<file path="src/rtl/rpsc_pkg.sv">
// ---------------------------------------------------------------------------
// rpsc_pkg
// Shared types and default timing constants for the RPSC front-panel fault
// sequencer.
//   rpsc_seq_state_e : sequencer FSM states (IDLE, RST_PULSE, LAMP_TEST)
//   DEFAULT_*        : default parameter values used by the sequencer blocks
//   max3()           : helper used to size the shared pulse counter
// ---------------------------------------------------------------------------
package rpsc_pkg;

    typedef enum logic [1:0] {
        IDLE      = 2'd0,
        RST_PULSE = 2'd1,
        LAMP_TEST = 2'd2
    } rpsc_seq_state_e;

    localparam int DEFAULT_N_FAULTS           = 8;
    localparam int DEFAULT_DEBOUNCE_CYCLES    = 16;
    localparam int DEFAULT_RESET_PULSE_CYCLES = 4;
    localparam int DEFAULT_LAMP_TEST_CYCLES   = 1000;

    // Largest of three integers; used for counter sizing at elaboration.
    function automatic int max3(input int a, input int b, input int c);
        int m;
        m = a;
        if (b > m) m = b;
        if (c > m) m = c;
        return m;
    endfunction

endpackage

</file>
<file path="src/rtl/rpsc_debounce.sv">
// ---------------------------------------------------------------------------
// rpsc_debounce
// Synchronises one raw pushbutton into clk, debounces it and emits a single
// cycle request on each rising edge of the debounced level.
// Ports:
//   clk    in  system clock
//   reset  in  synchronous active-high reset (debounced level returns to 0)
//   btn    in  raw asynchronous button, active-high
//   req    out one-cycle pulse on each accepted press
// ---------------------------------------------------------------------------
module rpsc_debounce
    import rpsc_pkg::*;
#(
    parameter int DEBOUNCE_CYCLES = DEFAULT_DEBOUNCE_CYCLES
) (
    input  logic clk,
    input  logic reset,
    input  logic btn,
    output logic req
);

    localparam int CNT_W = $clog2(DEBOUNCE_CYCLES + 1);

    logic             meta_reg;
    logic             sync_reg;
    logic             level_reg;
    logic             level_prev_reg;
    logic [CNT_W-1:0] cnt_reg;

    // The counter tracks how many consecutive cycles the synchronised level
    // has disagreed with the accepted level. Any agreement restarts it, so
    // bounces shorter than DEBOUNCE_CYCLES never reach the flip point.
    always_ff @(posedge clk) begin
        if (reset) begin
            meta_reg       <= 1'b0;
            sync_reg       <= 1'b0;
            level_reg      <= 1'b0;
            level_prev_reg <= 1'b0;
            cnt_reg        <= '0;
        end else begin
            meta_reg       <= btn;
            sync_reg       <= meta_reg;
            level_prev_reg <= level_reg;
            if (sync_reg != level_reg) begin
                if (cnt_reg == CNT_W'(DEBOUNCE_CYCLES - 1)) begin
                    level_reg <= sync_reg;
                    cnt_reg   <= '0;
                end else begin
                    cnt_reg <= cnt_reg + CNT_W'(1);
                end
            end else begin
                cnt_reg <= '0;
            end
        end
    end

    // Decoded from flops only; the sequencer registers its reaction.
    assign req = level_reg & ~level_prev_reg;

endmodule

</file>
<file path="src/rtl/rpsc_fault_sequencer.sv">
// ---------------------------------------------------------------------------
// rpsc_fault_sequencer
// Rack-level front-panel controller for the RPSC protection cards. Debounces
// the RESET and LAMP TEST buttons, sequences timed card reset / lamp-test
// pulses, withholds the hold-error clear while faults are present and
// latches the first fault seen since the last hold-error clear.
// Ports:
//   clk                   in  system clock
//   reset                 in  synchronous active-high reset
//   reset_btn             in  raw RESET button (async, active-high)
//   lamp_test_btn         in  raw LAMP TEST button (async, active-high)
//   fault_in              in  raw fault inputs (async, active-high)
//   card_reset            out card reset strobe
//   card_reset_hold_error out card hold-error clear strobe
//   LA_Test               out lamp-test drive
//   hold_err_blocked      out one-cycle pulse when a hold-error clear is refused
//   first_fault_valid     out a first fault is latched
//   first_fault_idx       out index of the latched first fault
//   busy                  out sequencer not idle
// All outputs are driven straight from flops.
// ---------------------------------------------------------------------------
module rpsc_fault_sequencer
    import rpsc_pkg::*;
#(
    parameter int N_FAULTS           = DEFAULT_N_FAULTS,
    parameter int DEBOUNCE_CYCLES    = DEFAULT_DEBOUNCE_CYCLES,
    parameter int RESET_PULSE_CYCLES = DEFAULT_RESET_PULSE_CYCLES,
    parameter int LAMP_TEST_CYCLES   = DEFAULT_LAMP_TEST_CYCLES,
    parameter int IDX_W              = $clog2(N_FAULTS)
) (
    input  logic                clk,
    input  logic                reset,
    input  logic                reset_btn,
    input  logic                lamp_test_btn,
    input  logic [N_FAULTS-1:0] fault_in,
    output logic                card_reset,
    output logic                card_reset_hold_error,
    output logic                LA_Test,
    output logic                hold_err_blocked,
    output logic                first_fault_valid,
    output logic [IDX_W-1:0]    first_fault_idx,
    output logic                busy
);

    localparam int CNT_MAX = max3(RESET_PULSE_CYCLES, LAMP_TEST_CYCLES, DEBOUNCE_CYCLES);
    localparam int CNT_W   = $clog2(CNT_MAX + 1);

    // -----------------------------------------------------------------------
    // Button front ends
    // -----------------------------------------------------------------------
    logic reset_req;
    logic lamp_req;

    rpsc_debounce #(
        .DEBOUNCE_CYCLES (DEBOUNCE_CYCLES)
    ) u_reset_db (
        .clk   (clk),
        .reset (reset),
        .btn   (reset_btn),
        .req   (reset_req)
    );

    rpsc_debounce #(
        .DEBOUNCE_CYCLES (DEBOUNCE_CYCLES)
    ) u_lamp_db (
        .clk   (clk),
        .reset (reset),
        .btn   (lamp_test_btn),
        .req   (lamp_req)
    );

    // -----------------------------------------------------------------------
    // Fault synchronisers (no debounce: a fault must be seen immediately)
    // -----------------------------------------------------------------------
    logic [N_FAULTS-1:0] fault_sync;

    generate
        for (genvar gi = 0; gi < N_FAULTS; gi++) begin : g_fault_sync
            logic meta_reg;
            logic sync_reg;
            always_ff @(posedge clk) begin
                if (reset) begin
                    meta_reg <= 1'b0;
                    sync_reg <= 1'b0;
                end else begin
                    meta_reg <= fault_in[gi];
                    sync_reg <= meta_reg;
                end
            end
            assign fault_sync[gi] = sync_reg;
        end
    endgenerate

    logic             fault_any;
    logic [IDX_W-1:0] fault_lowest;

    assign fault_any = |fault_sync;

    // Scan from the top so the lowest set index is the last one written.
    always_comb begin
        fault_lowest = '0;
        for (int i = N_FAULTS - 1; i >= 0; i--) begin
            if (fault_sync[i]) begin
                fault_lowest = IDX_W'(i);
            end
        end
    end

    // -----------------------------------------------------------------------
    // Sequencer FSM with shared pulse counter
    // -----------------------------------------------------------------------
    rpsc_seq_state_e state_reg, state_next;
    logic [CNT_W-1:0] cnt_reg, cnt_next;
    logic             hold_ok_reg, hold_ok_next;
    logic             entering_rst;

    logic card_reset_reg, card_reset_next;
    logic hold_err_reg, hold_err_next;
    logic la_test_reg, la_test_next;
    logic blocked_reg, blocked_next;
    logic busy_reg, busy_next;

    always_comb begin
        state_next   = state_reg;
        cnt_next     = cnt_reg;
        entering_rst = 1'b0;

        case (state_reg)
            IDLE: begin
                // Reset outranks a lamp request arriving on the same cycle.
                if (reset_req) begin
                    state_next   = RST_PULSE;
                    cnt_next     = CNT_W'(RESET_PULSE_CYCLES - 1);
                    entering_rst = 1'b1;
                end else if (lamp_req) begin
                    state_next = LAMP_TEST;
                    cnt_next   = CNT_W'(LAMP_TEST_CYCLES - 1);
                end
            end
            RST_PULSE: begin
                // New requests are ignored; the pulse is never stretched.
                if (cnt_reg == '0) begin
                    state_next = IDLE;
                end else begin
                    cnt_next = cnt_reg - CNT_W'(1);
                end
            end
            LAMP_TEST: begin
                // A reset press aborts the lamp test immediately.
                if (reset_req) begin
                    state_next   = RST_PULSE;
                    cnt_next     = CNT_W'(RESET_PULSE_CYCLES - 1);
                    entering_rst = 1'b1;
                end else if (cnt_reg == '0) begin
                    state_next = IDLE;
                end else begin
                    cnt_next = cnt_reg - CNT_W'(1);
                end
            end
            default: begin
                state_next = IDLE;
                cnt_next   = '0;
            end
        endcase

        // The hold-error decision is frozen on the entry cycle for the
        // whole pulse, so faults changing mid-pulse cannot chop it.
        hold_ok_next = entering_rst ? ~fault_any : hold_ok_reg;

        // Outputs are decoded from the next state and registered, so each
        // strobe starts and stops exactly on the state transition edges.
        card_reset_next = (state_next == RST_PULSE);
        hold_err_next   = (state_next == RST_PULSE) && hold_ok_next;
        la_test_next    = (state_next == LAMP_TEST);
        blocked_next    = entering_rst && fault_any;
        busy_next       = (state_next != IDLE);
    end

    always_ff @(posedge clk) begin
        if (reset) begin
            state_reg      <= IDLE;
            cnt_reg        <= '0;
            hold_ok_reg    <= 1'b0;
            card_reset_reg <= 1'b0;
            hold_err_reg   <= 1'b0;
            la_test_reg    <= 1'b0;
            blocked_reg    <= 1'b0;
            busy_reg       <= 1'b0;
        end else begin
            state_reg      <= state_next;
            cnt_reg        <= cnt_next;
            hold_ok_reg    <= hold_ok_next;
            card_reset_reg <= card_reset_next;
            hold_err_reg   <= hold_err_next;
            la_test_reg    <= la_test_next;
            blocked_reg    <= blocked_next;
            busy_reg       <= busy_next;
        end
    end

    // -----------------------------------------------------------------------
    // First-fault latch: cleared while the cards see the hold-error clear,
    // which takes priority over a capture on the same cycle.
    // -----------------------------------------------------------------------
    logic             ff_valid_reg;
    logic [IDX_W-1:0] ff_idx_reg;

    always_ff @(posedge clk) begin
        if (reset) begin
            ff_valid_reg <= 1'b0;
            ff_idx_reg   <= '0;
        end else if (hold_err_reg) begin
            ff_valid_reg <= 1'b0;
            ff_idx_reg   <= '0;
        end else if (!ff_valid_reg && fault_any) begin
            ff_valid_reg <= 1'b1;
            ff_idx_reg   <= fault_lowest;
        end
    end

    assign card_reset            = card_reset_reg;
    assign card_reset_hold_error = hold_err_reg;
    assign LA_Test               = la_test_reg;
    assign hold_err_blocked      = blocked_reg;
    assign busy                  = busy_reg;
    assign first_fault_valid     = ff_valid_reg;
    assign first_fault_idx       = ff_idx_reg;

endmodule

</file>
<file path="config.mk">
export PLATFORM = asap7
export DESIGN_NAME = rpsc_fault_sequencer
export DESIGN_NICKNAME = d
export VERILOG_FILES = /design/src/rtl/rpsc_pkg.sv /design/src/rtl/rpsc_debounce.sv /design/src/rtl/rpsc_fault_sequencer.sv
export SDC_FILE = /design/constraint.sdc
export NUM_CORES = 1
export LEC_CHECK = 0
export BUFFER_PORTS_ARGS = -buffer_cell BUFx2_ASAP7_75t_R
export CAP_MARGIN = 30
export CORE_UTILIZATION = 35
export CORNER = BC
export CTS_BUF_LIST = BUFx2_ASAP7_75t_R BUFx4_ASAP7_75t_R BUFx8_ASAP7_75t_R
export DETAILED_ROUTE_END_ITERATION = 6
export GPL_TIMING_DRIVEN = 0
export PLACE_DENSITY = 0.49
export SYNTH_ARGS = -nofsm -noshare
export SYNTH_HDL_FRONTEND = slang
export SYNTH_SLANG_ARGS = --single-unit
</file>
<file path="constraint.sdc">
# times in ps, capacitances in fF
create_clock -name clk -period 260 [get_ports clk]
set_input_delay 78 -clock clk [delete_from_list [all_inputs] [get_ports clk]]
set_output_delay 78 -clock clk [all_outputs]
set_load 5 [all_outputs]
</file>
<file path="asap7_excerpts/config.mk">
# Excerpt of asap7/config.mk
# A value set with ?= is a default, which the design's own settings replace.
export DONT_USE_CELLS          = *x1p*_ASAP7* *xp*_ASAP7*
export DONT_USE_CELLS          += SDF* ICG*
export IO_PLACER_H             ?= M4
export IO_PLACER_V             ?= M5
export MIN_ROUTING_LAYER       ?= M2
export MIN_CLK_ROUTING_LAYER   ?= M4
export MAX_ROUTING_LAYER       ?= M7
</file>
<file path="asap7_excerpts/tech.lef">
# Excerpt of asap7/lef/asap7_tech_1x_201209.lef
LAYER M2
  TYPE ROUTING ;
  DIRECTION HORIZONTAL ;
  WIDTH 0.018 ;
  PITCH 0.045 0.036 ;
END M2
LAYER M3
  TYPE ROUTING ;
  DIRECTION VERTICAL ;
  PITCH 0.036 ;
  WIDTH 0.018 ;
END M3
LAYER M4
  TYPE ROUTING ;
  DIRECTION HORIZONTAL ;
  PITCH 0.048 ;
  WIDTH 0.024 ;
END M4
LAYER M5
  TYPE ROUTING ;
  DIRECTION VERTICAL ;
  PITCH 0.048 ;
  WIDTH 0.024 ;
END M5
LAYER M6
  TYPE ROUTING ;
  DIRECTION HORIZONTAL ;
  PITCH 0.064 ;
  WIDTH 0.032 ;
END M6
LAYER M7
  TYPE ROUTING ;
  DIRECTION VERTICAL ;
  PITCH 0.064 ;
  WIDTH 0.032 ;
  TYPE ROUTING ;
  DIRECTION VERTICAL ;
END M7
# Excerpt of asap7/lef/asap7sc7p5t_28_R_1x_220121a.lef
SITE asap7sc7p5t
  CLASS CORE ;
  SIZE 0.054 BY 0.270 ;
END asap7sc7p5t
</file>
<file path="asap7_excerpts/setRC.tcl">
# Excerpt of asap7/setRC.tcl
# Resistance in kohm and capacitance in fF, per um of wire. Final timing uses extracted values instead.
set_layer_rc -layer M2 -resistance 4.62311E-02 -capacitance 1.84542E-01
set_layer_rc -layer M3 -resistance 3.63251E-02 -capacitance 1.53955E-01
set_layer_rc -layer M4 -resistance 2.03083E-02 -capacitance 1.89434E-01
set_layer_rc -layer M5 -resistance 1.93005E-02 -capacitance 1.71593E-01
set_layer_rc -layer M6 -resistance 1.18619E-02 -capacitance 1.76146E-01
set_layer_rc -layer M7 -resistance 1.25311E-02 -capacitance 1.47030E-01
set_wire_rc -signal -resistance 3.23151E-02 -capacitance 1.73323E-01
set_wire_rc -clock -resistance 5.13971E-02 -capacitance 1.44549E-01
</file>
<file path="asap7_excerpts/cells.lib">
/* Parts of the Liberty data used for synthesis and timing (excerpt, values as in the source). It
   holds, for a selection of cell families, the type with the most instances after synthesis of run
   1. It also covers part of the worst setup path after layout of run 1. Delay tables are given for
   some arcs of that path. Further tables are examples, with their first few index points only.
   Units and nominal conditions, the same in each file, are given once. Everything else is left out.
   */
/* asap7/lib/NLDM/asap7sc7p5t_INVBUF_RVT_FF_nldm_220122.lib.gz */
library (asap7sc7p5t_INVBUF_RVT_FF_nldm_211120) {
  delay_model : table_lookup;
  capacitive_load_unit (1,ff);
  leakage_power_unit : "1pW";
  time_unit : "1ps";
  voltage_unit : "1V";
  input_threshold_pct_fall : 50;
  input_threshold_pct_rise : 50;
  nom_temperature : 0;
  nom_voltage : 0.77;
  output_threshold_pct_fall : 50;
  output_threshold_pct_rise : 50;
  slew_lower_threshold_pct_fall : 10;
  slew_lower_threshold_pct_rise : 10;
  slew_upper_threshold_pct_fall : 90;
  slew_upper_threshold_pct_rise : 90;
  operating_conditions (PVT_0P77V_0C) {
    process : 1;
    temperature : 0;
    voltage : 0.77;
  }
  lu_table_template (delay_template_7x7_x1) {
    variable_1 : input_net_transition;
    variable_2 : total_output_net_capacitance;
  }
  cell (BUFx2_ASAP7_75t_R) {
    area : 0.0729;
    pin (Y) {
      direction : output;
      function : "A";
      max_capacitance : 92.16;
      timing () {
        related_pin : "A";
        timing_sense : positive_unate;
        timing_type : combinational;
        cell_rise (delay_template_7x7_x1) {
          index_1 ("5, 10, 20, 40, 80, 160, 320");
          index_2 ("1.44, 2.88, 5.76, 11.52, 23.04, 46.08, 92.16");
          values ( \
            "12.833, 15.1458, 19.2469, 27.0069, 42.2618, 72.6543, 133.354", \
            "14.375, 16.6819, 20.7855, 28.5441, 43.7948, 74.1835, 134.892", \
            "17.1077, 19.4002, 23.4934, 31.2509, 46.5124, 76.8973, 137.61", \
            "20.8177, 23.184, 27.2907, 35.1222, 50.3904, 80.7705, 141.482", \
            "25.6039, 28.1015, 32.3042, 40.0777, 55.4388, 85.8452, 146.558", \
            "31.6728, 34.398, 38.8072, 46.5747, 61.8341, 92.0182, 152.527", \
            "38.4882, 41.6179, 46.4592, 54.3858, 69.8277, 100.137, 160.306" \
          );
        }
      }
    }
    pin (A) {
      direction : input;
      capacitance : 0.577042;
    }
  }
  cell (INVx1_ASAP7_75t_R) {
    area : 0.04374;
    leakage_power () {
      value : 32.6162;
    }
    pin (Y) {
      direction : output;
      function : "!A";
      max_capacitance : 46.08;
      timing () {
        related_pin : "A";
        timing_sense : negative_unate;
        timing_type : combinational;
        cell_rise (delay_template_7x7_x1) {
          index_1 ("5, 10, 20, 40, 80, 160, 320");
          index_2 ("0.72, 1.44, 2.88, 5.76, 11.52, 23.04, 46.08");
          values ( \
            "5.14806, 7.10554, 10.9386, 18.4988, 33.611, 63.8098, 124.057", \
            "6.61307, 8.77241, 12.5882, 20.1878, 35.2695, 65.3812, 125.717", \
            "8.68634, 11.5546, 16.0743, 23.6779, 38.7117, 68.7532, 129.057", \
            "11.5826, 15.3862, 21.4407, 30.6086, 45.8807, 76.0423, 136.01", \
            "15.5679, 20.7902, 28.861, 41.2033, 59.6935, 89.9615, 149.886", \
            "21.3729, 28.3053, 39.0587, 55.8996, 80.5968, 117.616, 178.899", \
            "30.1036, 39.2435, 53.6985, 75.924, 109.691, 159.007, 233.942" \
          );
        }
      }
    }
    pin (A) {
      direction : input;
      capacitance : 0.683716;
    }
  }
}
/* asap7/lib/NLDM/asap7sc7p5t_SIMPLE_RVT_FF_nldm_211120.lib.gz */
library (asap7sc7p5t_SIMPLE_RVT_FF_nldm_250407) {
  cell (AND2x2_ASAP7_75t_R) {
    area : 0.08748;
    cell_leakage_power : 91.3895;
    leakage_power () {
      value : 91.3895;
    }
    pin (Y) {
      direction : output;
      function : "(A * B)";
      max_capacitance : 92.16;
    }
    pin (A) {
      direction : input;
      capacitance : 0.565527;
    }
    pin (B) {
      direction : input;
      capacitance : 0.577011;
    }
  }
}
/* asap7/lib/NLDM/asap7sc7p5t_SEQ_RVT_FF_nldm_220123.lib */
library (asap7sc7p5t_SEQ_RVT_FF_nldm_220123) {
  lu_table_template (delay_template_7x7) {
    variable_1 : input_net_transition;
    variable_2 : total_output_net_capacitance;
  }
  power_lut_template (passive_power_template_7x1) {
    variable_1 : input_transition_time;
  }
  cell (DFFHQNx1_ASAP7_75t_R) {
    area : 0.2916;
    leakage_power () {
      value : 150.698;
    }
    pin (QN) {
      direction : output;
      function : "IQN";
      max_capacitance : 46.08;
      timing () {
        related_pin : "CLK";
        timing_sense : non_unate;
        timing_type : rising_edge;
        cell_fall (delay_template_7x7) {
          index_1 ("5, 10, 20, 40, 80, 160, 320");
          index_2 ("0.72, 1.44, 2.88, 5.76, 11.52, 23.04, 46.08");
          values ( \
            "32.221, 35.789, 41.5655, 50.4255, 65.2031, 92.4605, 145.878", \
            "33.746, 37.3171, 43.095, 51.954, 66.7169, 93.9906, 147.409", \
            "36.461, 40.0331, 45.8049, 54.6668, 69.46, 96.7046, 150.123", \
            "40.3932, 43.9543, 49.7248, 58.5865, 73.3693, 100.627, 154.045", \
            "45.564, 49.1282, 54.8955, 63.7651, 78.5317, 105.809, 159.231", \
            "52.3004, 55.8437, 61.6145, 70.4879, 85.2735, 112.537, 165.966", \
            "60.604, 64.1543, 69.9242, 78.7897, 93.5819, 120.861, 174.31" \
          );
        }
      }
    }
    pin (CLK) {
      direction : input;
      capacitance : 0.52201;
      internal_power () {
        when : "(!D * !QN)";
        fall_power (passive_power_template_7x1) {
          index_1 ("5, 10, 20");
          values ( \
            "0.729938, 0.724046, 0.718802" \
          );
        }
      }
    }
    pin (D) {
      direction : input;
      capacitance : 0.62135;
    }
    ff (IQN,IQNN) {
      clocked_on : "CLK";
      next_state : "!D";
    }
  }
}
</file>
# Word-level counts from Yosys, hierarchy flattened
# Index checks and enable logic that the tools add are counted.
classes:
  n_mux: 21
  n_reduce_logical: 14
  n_eq_ne: 9
  bitwise_logic: 7
  addsub: 3
op_table:
  columns: ["cell", "n"]
  rows:
  - ["10-bit 2-to-1 mux", 4]
  - ["10-bit case mux with 3 select lines", 1]
  - ["3-bit 2-to-1 mux", 8]
  - ["5-bit by 1-bit adder with 5-bit output, second input constant", 2]
  - ["5-bit by 4-bit == test with 1-bit output, second input constant", 2]
  - ["10-bit zero test", 1]
  - ["10-bit by 1-bit subtractor with 10-bit output, second input constant", 1]
  - ["2-bit 2-to-1 mux", 4]
  - ["8-bit OR reduction", 1]
  - ["2-bit case mux with 3 select lines", 1]
  - ["3-bit OR reduction", 2]
  - ["1-bit inverter", 5]
  - ["2-bit by 1-bit == test with 1-bit output, second input constant", 2]
  - ["2-bit == test, second input constant", 2]
  - ["2-bit AND reduction", 2]
  - ["2-bit OR reduction", 2]
  - ["1-bit logical AND", 3]
  - ["1-bit 2-to-1 mux", 3]
  - ["3-bit inequality test, second input constant", 1]
  - ["1-bit bitwise AND", 2]
  - ["2-bit zero test", 1]
  - ["1-bit inequality test", 2]
  - ["2-bit nonzero test", 1]
  - ["1-bit zero test", 1]
totals:
  wordCells: 90
  input_bits: 12
  ff_bits: 56

# Longest topological paths before layout
# Gate-level depths: netlist of run 1.
depth:
  depth_word: 8
  depth_mapped: 5
  ltp_nobuf: 4

# Modules after synthesis
# A second synthesis of run 1 with hierarchy kept.
unflattened:
  cells_unflattened: 244
  area_unflattened_um2: 33.549
by_module_without_submodules:
  columns: ["module", "area_per_inst_um2", "instances", "cells_per_inst"]
  rows:
  - ["rpsc_fault_sequencer", 24.159, 1, 182]
  - ["rpsc_debounce", 4.695, 2, 31]

# Least setup slack after synthesis of run 1
# Ideal clock, no wire load.
synth_timing:
  path_kind: "in2reg"
  start: "input reset"
  end: "register ff_idx_reg[0] (netlist: first_fault_idx[0])"
  arrival_time_ps: 174.8
  setup_slack_ps: 70.0
  path_buffers: 1
  cell_stages: 5
  path_cell_list: "BUFx2 INVx1 AND2x2 AND3x1 AO31x2"
synth_between:
  elab_chain_cells: 1
synth_lines:
  columns: ["element", "line_no", "text"]
  rows:
  - ["start, declared", "rpsc_fault_sequencer.sv:32", "input logic reset,"]
  - ["2-bit OR reduction (no source line)", null, null]
  - ["end signal, assigned", "rpsc_fault_sequencer.sv:217", "ff_idx_reg <= fault_lowest;"]
  - ["end, declared", "rpsc_fault_sequencer.sv:206", "logic [IDX_W-1:0] ff_idx_reg;"]
# No other way between the ends.
# A chain may end at the register's enable or synchronous reset.

# Use of the excerpt's cells after synthesis of run 1
synth_cells_by_type:
  columns: ["cell", "n", "total_area_um2"]
  rows:
  - ["DFFHQNx1", 54, 15.746]
  - ["INVx1", 23, 1.006]
  - ["AND2x2", 22, 1.925]
  - ["BUFx2", 8, 0.583]
  - ["other types (28)", 135, 15.017]
  - ["total", 242, 34.278]

# Cell delays on the worst setup path of the routed design of run 1
# Loads are pin plus wire capacitance. Wire resistance can move a delay away from a plain table lookup.
layout_launch:
  path_kind: "reg2out"
  launch_clk_at_ps: 43.1
layout_path_arcs:
  columns: ["cell", "pins", "edge_in_out", "input_wire_delay_ps", "input_slew_ps", "load_fF", "arc_delay_ps"]
  rows:
  - ["DFFHQNx1", "CLK->QN", "rise->fall", 0.0, 37.0, 3.76, 51.7]
  - ["INVx1", "A->Y", "fall->rise", 0.1, 29.9, 2.33, 16.6]
  - ["BUFx2", "A->Y", "rise->rise", 0.2, 21.3, 5.16, 22.6]
layout_capture:
  arrival_time_ps: 134.8
  required_time_ps: 182.0
  setup_slack_ps: 47.2

==> results of run 1 <==
[layer usage]
metal / share of wire (%) / vias up / track usage [%]
M1: - / 889 / -
M2: 43 / 1123 / 12.1
M3: 46 / 106 / 9.38
M4: 8.4 / 16 / 1.79
M5: 2.9 / 0 / 1.65
M6: 0 / 0 / 0
M7: 0 / - / 0
[critical path: cells and delay by family (launching register included)]
family,cells,cell delay [ps]
flip-flops,1,52
buffers and inverters,2,39
[cell families after synthesis]
group           after synthesis
simple gates                 95
flops                        54
xor+xnor                      5
buf+inv                      37
compound gates               51
[path summary, 6_finish.rpt]
| path | start | end | slack [ps] |
|---|---|---|---|
| hold reg to reg | g_fault_sync[7].meta_reg | g_fault_sync[7].sync_reg | 31 |
| hold / removal | g_fault_sync[7].meta_reg | g_fault_sync[7].sync_reg | 31 |
| setup reg to reg | cnt_reg[2] | cnt_reg[8] | 84 |
| setup / recovery | state_reg[0] | card_reset | 47 |
[synth_stat cells (all sizes together)]
cell type  count  area share [%]
AO32           7             2.4
AOI21          5             1.7
INV           25             3.3
AO21           4             1.0
AOI221         2             1.2
AO211          1            0.68
OA211         11             3.7
AOI211         2             1.0
OR3            6             1.5
NAND3          2            0.94
AND3          17             4.3
AND5           4             1.9
DFFHQN        54              46
BUF           12             3.1
OR5            1            0.34
OR2            5             1.3
AO33           1            0.43
OAI21          9             3.1
AND2          22             5.6
AND4           5             1.5
OR4            2            0.60
NAND2         12             3.1
AO31           3             2.0
AO221          3             1.3
XOR2           5             2.3
OA21           3            0.89
NOR2          19             4.8
[cell type report]
type,count,area share [%]
multi-input cells,151,42.5
flip-flops and latches,54,40.9
well taps,72,5.45
repair buffers,19,3.60
inverters,25,2.92
plain buffers,12,2.73
clock buffers,6,1.40
clock inverters,2,0.530
[metrics by stage]
step	utilization (%)	area, um^2	power (uW)	std cells
floorplan	-	34.3	369	242
global placement	39.5	37.8	379	333
detailed placement	39.5	37.8	378	333
CTS	40.3	38.5	530	341
global route	40.3	38.5	540	341
finish	40.3	38.5	525	341
[where the power goes]
group | leakage, uW | total [uW] | internal [uW] | switching [uW]
Clock | 0.000533 | 159 | 51.0 | 108
Sequential | 0.00881 | 325 | 319 | 5.15
Combinational | 0.0149 | 41.8 | 20.0 | 21.8
==> results.cfg, run 1 <==
[synth]
synthAdderAreaFrac_pct = 0
yosys_warnings = 1
synth_comb_area_leader = simple AND/OR/NAND/NOR gates
synth_nets = 254
synth_compound_area_share_pct = 19.5
synth_area_per_cell_um2 = 0.142
ys_ff_latch = 54
synth_area_um2 = 34.3
synth_cell_type_count = 32
synth-xor-area-share_pct = 2.34
seq_area_frac_synth_pct = 45.9
synthCells = 242
yosys.area_share.simple_pct = 25.9

[worst_setup_path]
path_cells = INVx1 > BUFx2
endpoint_kind = primary output
reg2regPathDepth = 4
start_kind = flip-flop
cp_data_arrival_time_ps = 135
critical_path_class = reg2out
cpPeakStageDelay_ps = 52
crit_fanout = 4
slowest_stage = DFFHQNx1
required_ps = 182

[clocking]
cts_tree = done
cts.path.max_buffers = 2
path_clk_slew_ps = 38
htree_levels = 2
cts_resized = 0
cts_setup_buffers = 0
hold_buffers = 0
numCtsBuffers = 5
clock_latency_ps = 44
cts.sinks = 54
cts_root_buffer = BUFx2

[power]
power.density_mw_per_mm2 = 13600
vdd_drop_max_v = 0.00336
leakage_uw = 0.0242

[job]
cap_violations = 0

[cells_and_area]
final_cell_mix = DFFHQNx1, BUFx2, INVx1, AND2x2, NOR2x1
largest_register_ffs = 10
area.growth.synth_to_final_pct = 12.3
drive_above_1_share_pct = 34.9
layout_commonest_cell = DFFHQNx1
regArea_um2 = 15.7
fin_nets = 280
multi_input_area_um2 = 16.4
antenna_cells = 0
n_fill_cell = 453

[timing]
fmax_ghz = 4.70
post-route-period-util_pct = 81.9
hold_ws_ps = 30.6
fin_ws_ps = 47.2
tightest_slew_ps = 64.3
slew-limit-headroom_pct = 79.9
slew_violations = 0
setup_viol = 0
rsz0062_at_grt = false
finClkSkew_ps = 4.24
finalHoldViolCount = 0
tns_ps = 0
post-route-min-period_ps = 213

[die]
io_pins = 21
die_h_um = 11.9
die_area_um2 = 142
start_util_pct = 35.9
dieWidth_um = 11.9
core_um2 = 95.5
rows = 36

[detailed_routing]
routed_wl_um = 546
ant_nets = 0
drtIter0Drc = 52
drc = 0
dr.pass1.iters = 4
viasPerCell = 6.26
routed-wl-m3_um = 249
via_count = 2134
routed-wl-m4_um = 46
m2_length_um = 234
post_drt_wl_per_cell_um = 1.60

[placement]
gp_congestion = 0.543
numPortBuffers = 19
pre_cts_slack_ps = 56.5
hpwl_um = 414

[outcome]
status = completed

[worst_hold_path]
worstHoldPathType = reg2reg
min_path_cells = 1

[grt]
grt_overflow = 0
grt_use_total_pct = 5.07
grt_max_degree = 18
first_global_vias = 1959
grt_pass1_wl_um = 908
(Power assumes the default switching activity.)
==> run 2, diff against run 1 <==
ABC_AREA = 1   (was not set)
PLACE_DENSITY = 0.51   (was 0.49)
clock period = 180 ps   (was 260 ps; I/O delays follow)
==> run 2 against run 1 <==
Synthesized cell count rose by 7.9%. Setup slack lost 41 ps. Area after synthesis is 0.25% higher. Critical path type unchanged. Critical endpoint unchanged. Largest cell class unchanged.
==> results.cfg, run 2 <==
[cells_and_area]
final_cell_mix = DFFHQNx1, INVx1, NOR2x1, BUFx2, NAND2x1
fin_nets = 323
antenna_cells = 0
largest_register_ffs = 10
regArea_um2 = 15.8
area.growth.synth_to_final_pct = 19.6
layout_commonest_cell = DFFHQNx1
multi_input_area_um2 = 16.7
drive_above_1_share_pct = 33.3
n_fill_cell = 504

[synth]
synthArstFlopShare_pct = 0
synthFlopType = DFFHQNx1
yosys-top-cells-area = DFFHQNx1, NOR2x1, AOI21x1
netlist.area_leader.share_pct = 45.8
synth_common_cells = DFFHQNx1, INVx1, NOR2x1
yosys_warnings = 1
post-synth-top-count-cell = DFFHQNx1
yosysTopAreaCell = DFFHQNx1
synth_area_um2 = 34.4
synth_nets = 273
seq_area_frac_synth_pct = 45.8
synth_area_per_cell_um2 = 0.132
synthCells = 261
ys_ff_latch = 54
synth_cell_type_count = 24

[placement]
hpwl_um = 381
gp_congestion = 0.535
numPortBuffers = 20
pre_cts_slack_ps = -12.4

[detailed_routing]
via_count = 2088
drc = 0
dr.pass1.iters = 2
ant_nets = 0
viasPerCell = 5.44
drtIter0Drc = 17
post_drt_wl_per_cell_um = 1.33
routed_wl_um = 511

[grt]
grt_pass1_wl_um = 873
grt_use_total_pct = 4.82
grt_max_degree = 19
first_global_vias = 2042
grt_overflow = 0

[die]
die_area_um2 = 142
start_util_pct = 35.8
core_um2 = 96.1
rows = 36
die_h_um = 11.9
io_pins = 21
dieWidth_um = 11.9

[clocking]
htree_levels = 2
cts.path.max_buffers = 2
cts_tree = done
path_clk_slew_ps = 40
cts_root_buffer = BUFx2
hold_buffers = 0
cts.sinks = 54
clock_latency_ps = 46
numCtsBuffers = 5

[worst_setup_path]
crit_start = state_reg[0]
path_cells = INVx2 > BUFx4f
cp_data_arrival_time_ps = 120
critPathBufInv = 2
slowest_stage = DFFHQNx1
start_kind = flip-flop
path_delay_family = flip-flops
r2r-start = cnt_reg[2]
endpoint_kind = primary output
crit_fanout = 3
required_ps = 126
cpPeakStageDelay_ps = 47
critical_path_class = reg2out

[timing]
tightest_slew_ps = 47.8
finClkSkew_ps = 6.21
fmax_ghz = 5.74
post-route-min-period_ps = 174
post-route-period-util_pct = 96.7
finalHoldViolCount = 0
slew-limit-headroom_pct = 85.0
setup_viol = 0
fin_ws_ps = 5.86
slew_violations = 0
hold_ws_ps = 17.2
tns_ps = 0

[power]
p_int_uw = 546
power_switching_uw = 207
power_frac_comb_pct = 9.0
power.density_mw_per_mm2 = 18300
clkPwrFrac_pct = 28.6
switching_share_pct = 27.5
power_frac_seq_pct = 62.5
leakage_uw = 0.0269
vdd_drop_max_v = 0.00455

[worst_hold_path]
worstHoldPathType = in2reg
hp-start = fault_in[0]

[outcome]
status = completed

[job]
cap_violations = 0
==> run 2: changes by cell type in the layout (fill, tap and decap cells not counted), sizes merged, moves of 10 or more <==
cell / previous run / this run
INV: 27 / 40
NAND2: 12 / 29
BUF: 37 / 52
AOI21: 5 / 22
OA211: 11 / 1
NOR2: 19 / 37
AND3: 17 / 7
==> run 2: layer usage <==
layer / GRT usage [%] / routed length [um]
M7: 0 / 0
M6: 0 / 0
M5: 1.77 / 16
M4: 1.71 / 27
M3: 8.90 / 232
M2: 11.3 / 235
==> run 2: final timing paths <==
kind                                            endpoint  slack [ps]  cells past startpoint
worst min-delay path            g_fault_sync[0].meta_reg          17                      2
worst max-delay path                          card_reset           6                      2
worst max register to register                cnt_reg[3]           7                      7
worst min register to register  g_fault_sync[1].sync_reg          32                      1
==> run 2: kinds of logic (layout without fill, tap and decap cells) <==
family	after synthesis	count (layout)	synth area share, %
flops	54	54	45.8
xor+xnor	1	1	0.467
buf+inv	42	93	5.90
compound gates	57	57	18.2
simple gates	107	107	29.6
==> run 2: final cells by class <==
class / instances / area share, %
well taps: 72 / 5.11
inverters: 38 / 4.26
clock buffers: 5 / 0.887
flip-flops and latches: 54 / 38.4
plain buffers: 4 / 0.710
multi-input cells: 165 / 40.5
clock inverters: 3 / 1.21
repair buffers: 43 / 8.91
==> run 2: what timing repair did <==
item	in CTS	in global routing
setup buffers	10	13
pin swaps	1	3
endpoints found under the setup margin	16	10
gates resized for setup	5	3
==> run 2: power groups by stage <==
stage | sequential [uW] | clock [uW] | combinational, uW
floorplan | 487 | 0 | 50.7
global placement | 487 | 0 | 65.2
detailed placement | 487 | 0 | 65.0
CTS | 471 | 222 | 65.2
global route | 472 | 234 | 71.5
finish | 471 | 215 | 67.7
==> run 2: per-stage QoR <==
step	utilization (%)	area, um^2	total power, uW	instances
floorplan	-	34.4	537	261
global placement	39.5	37.9	552	353
detailed placement	39.5	37.9	552	353
CTS	41.4	39.8	759	371
global route	42.8	41.1	778	384
finish	42.8	41.1	754	384
==> run 3, diff against run 2 <==
CELL_PAD_IN_SITES_DETAIL_PLACEMENT = 1   (was not set)
CELL_PAD_IN_SITES_GLOBAL_PLACEMENT = 1   (was not set)
CTS_BUF_LIST = BUFx8_ASAP7_75t_R   (was BUFx2_ASAP7_75t_R BUFx4_ASAP7_75t_R BUFx8_ASAP7_75t_R)
PLACE_DENSITY = 0.61   (was 0.51)
SKIP_CTS_REPAIR_TIMING = 1   (was not set)
==> run 3 against run 2 <==
Register-to-register slack lost 4 ps. Final cell count decreased by 3.1%. Utilization fell by 0.82 points. Clock power is 44% higher. Flip-flop and latch count unchanged. Setup slack worse by 2.0 ps. Wire length rose by 11%. Clock skew fell by 3.0 ps. Non-clock buffer count down 12. Critical path type is now reg2reg. Critical endpoint is now cnt_reg[4]. Largest cell class unchanged. Largest power group unchanged.
==> results.cfg, run 3 (synthesis gave the netlist of run 2 again) <==
[worst_setup_path]
cp_data_arrival_time_ps = 205
cpPeakStageDelay_ps = 51
slowest_stage = DFFHQNx2
endpoint_kind = flip-flop
critical_path_class = reg2reg
reg2regPathDepth = 7
required_ps = 209
start_kind = flip-flop
crit_fanout = 5
path_cells = NAND2x2 > NOR2x2 > NAND2x2 > NOR2x2 > NOR2x1 > NAND2x1 > AOI21x1

[cells_and_area]
antenna_cells = 0
n_fill_cell = 618
largest_register_ffs = 10
area.growth.synth_to_final_pct = 17.3
final_cell_mix = DFFHQNx1, INVx1, NOR2x1, NAND2x1, AND2x2
stdcell_count = 372
drive_above_1_share_pct = 30.0
fin_util_pct = 42.0
fin_nets = 311
layout_commonest_cell = DFFHQNx1

[die]
core_um2 = 96.1
dieWidth_um = 11.9
die_area_um2 = 142
io_pins = 21
start_util_pct = 35.8
rows = 36
die_h_um = 11.9

[detailed_routing]
via_count = 2092
routed-wl-m4_um = 26
routed_wl_um = 569
drc = 0
ant_nets = 0
post_drt_wl_per_cell_um = 1.53
m2_length_um = 245
dr.pass1.iters = 2
viasPerCell = 5.62
routed-wl-m3_um = 279
drtIter0Drc = 17

[worst_hold_path]
min_path_cells = 2
worstHoldPathType = in2reg

[grt]
grt_use_total_pct = 5.26
grt_overflow = 0
grt_pass1_wl_um = 926
first_global_vias = 2071
grt_max_degree = 19

[timing]
finalHoldViolCount = 0
fmax_ghz = 5.68
post-route-period-util_pct = 97.9
post-route-min-period_ps = 176
hold_ws_ps = 24.9
slew-limit-headroom_pct = 84.7
slew_violations = 0
setup_viol = 0
tightest_slew_ps = 49.1
finClkSkew_ps = 3.25
rsz0062_at_grt = false

[placement]
numPortBuffers = 20
hpwl_um = 435
dp.cells = 353
gp_congestion = 0.541

[power]
vdd_drop_max_v = 0.00509
leakage_uw = 0.0255
power_uw = 846
power.density_mw_per_mm2 = 21000

[outcome]
status = completed

[clocking]
cts_root_buffer = BUFx8
cts_tree = done
numCtsBuffers = 5
path_clk_slew_ps = 17
cts.sinks = 54
htree_levels = 2
clock_latency_ps = 39
cts.path.max_buffers = 2

[job]
cap_violations = 0
## run 3: changes by cell type in the layout (fill, tap and decap cells not counted)
cell     before  now
INVx1        33   34
NAND2x2       4    3
INVx2         4    3
BUFx6f        2    0
NAND2x1      25   26
BUFx3        23   12
BUFx4f        1    0
BUFx8         0    5
BUFx2        26   23
## run 3: worst max-delay path: cells and delay by family, from the launching register on
kind	cells	cell delay [ps]
AO/OA/AOI/OAI	1	9
flip-flops	1	51
AND/OR/NAND/NOR	6	101
## run 3: report_power, final
group,switching (uW),internal [uW]
Sequential,7.96,464
Combinational,38.1,26.7
Clock,169,140
## run 3: worst paths after layout
| path | start | endpoint | slack [ps] |
|---|---|---|---|
| min | fault_in[2] | g_fault_sync[2].meta_reg | 25 |
| max | cnt_reg[0] | cnt_reg[4] | 4 |
| max reg2reg | cnt_reg[0] | cnt_reg[4] | 4 |
| min reg2reg | u_reset_db.meta_reg | u_reset_db.sync_reg | 33 |
## run 3: stage by stage
stage	cell area (um^2)	setup slack (ps)	TNS, ps
floorplan	34.4	4.97	0
global placement	37.9	-12.0	-74.7
detailed placement	37.9	-10.6	-66.0
CTS	39.3	-10.8	-60.3
global route	40.3	0.190	0
finish	40.3	3.85	0
## run 3: cell type report
| cell class | instances | area [um^2] | share of cell area [%] |
|---|---|---|---|
| Clock inverter | 3 | 0.496 | 1.23 |
| Sequential cell | 54 | 15.8 | 39.1 |
| Clock buffer | 5 | 0.875 | 2.17 |
| Timing Repair Buffer | 31 | 2.43 | 6.04 |
| Buffer | 4 | 0.292 | 0.724 |
| Tap cell | 72 | 2.10 | 5.21 |
| Multi-Input combinational cell | 165 | 16.6 | 41.2 |
| Inverter | 38 | 1.74 | 4.31 |
## run 3: routing by layer
layer  part of all wire, %  vias up  track usage [%]
M1                       -      897                -
M2                      43     1123             11.4
M3                      49       54             10.4
M4                     4.6       18             1.79
M5                     3.2        0             2.10
M6                       0        0                0
M7                       0        -                0
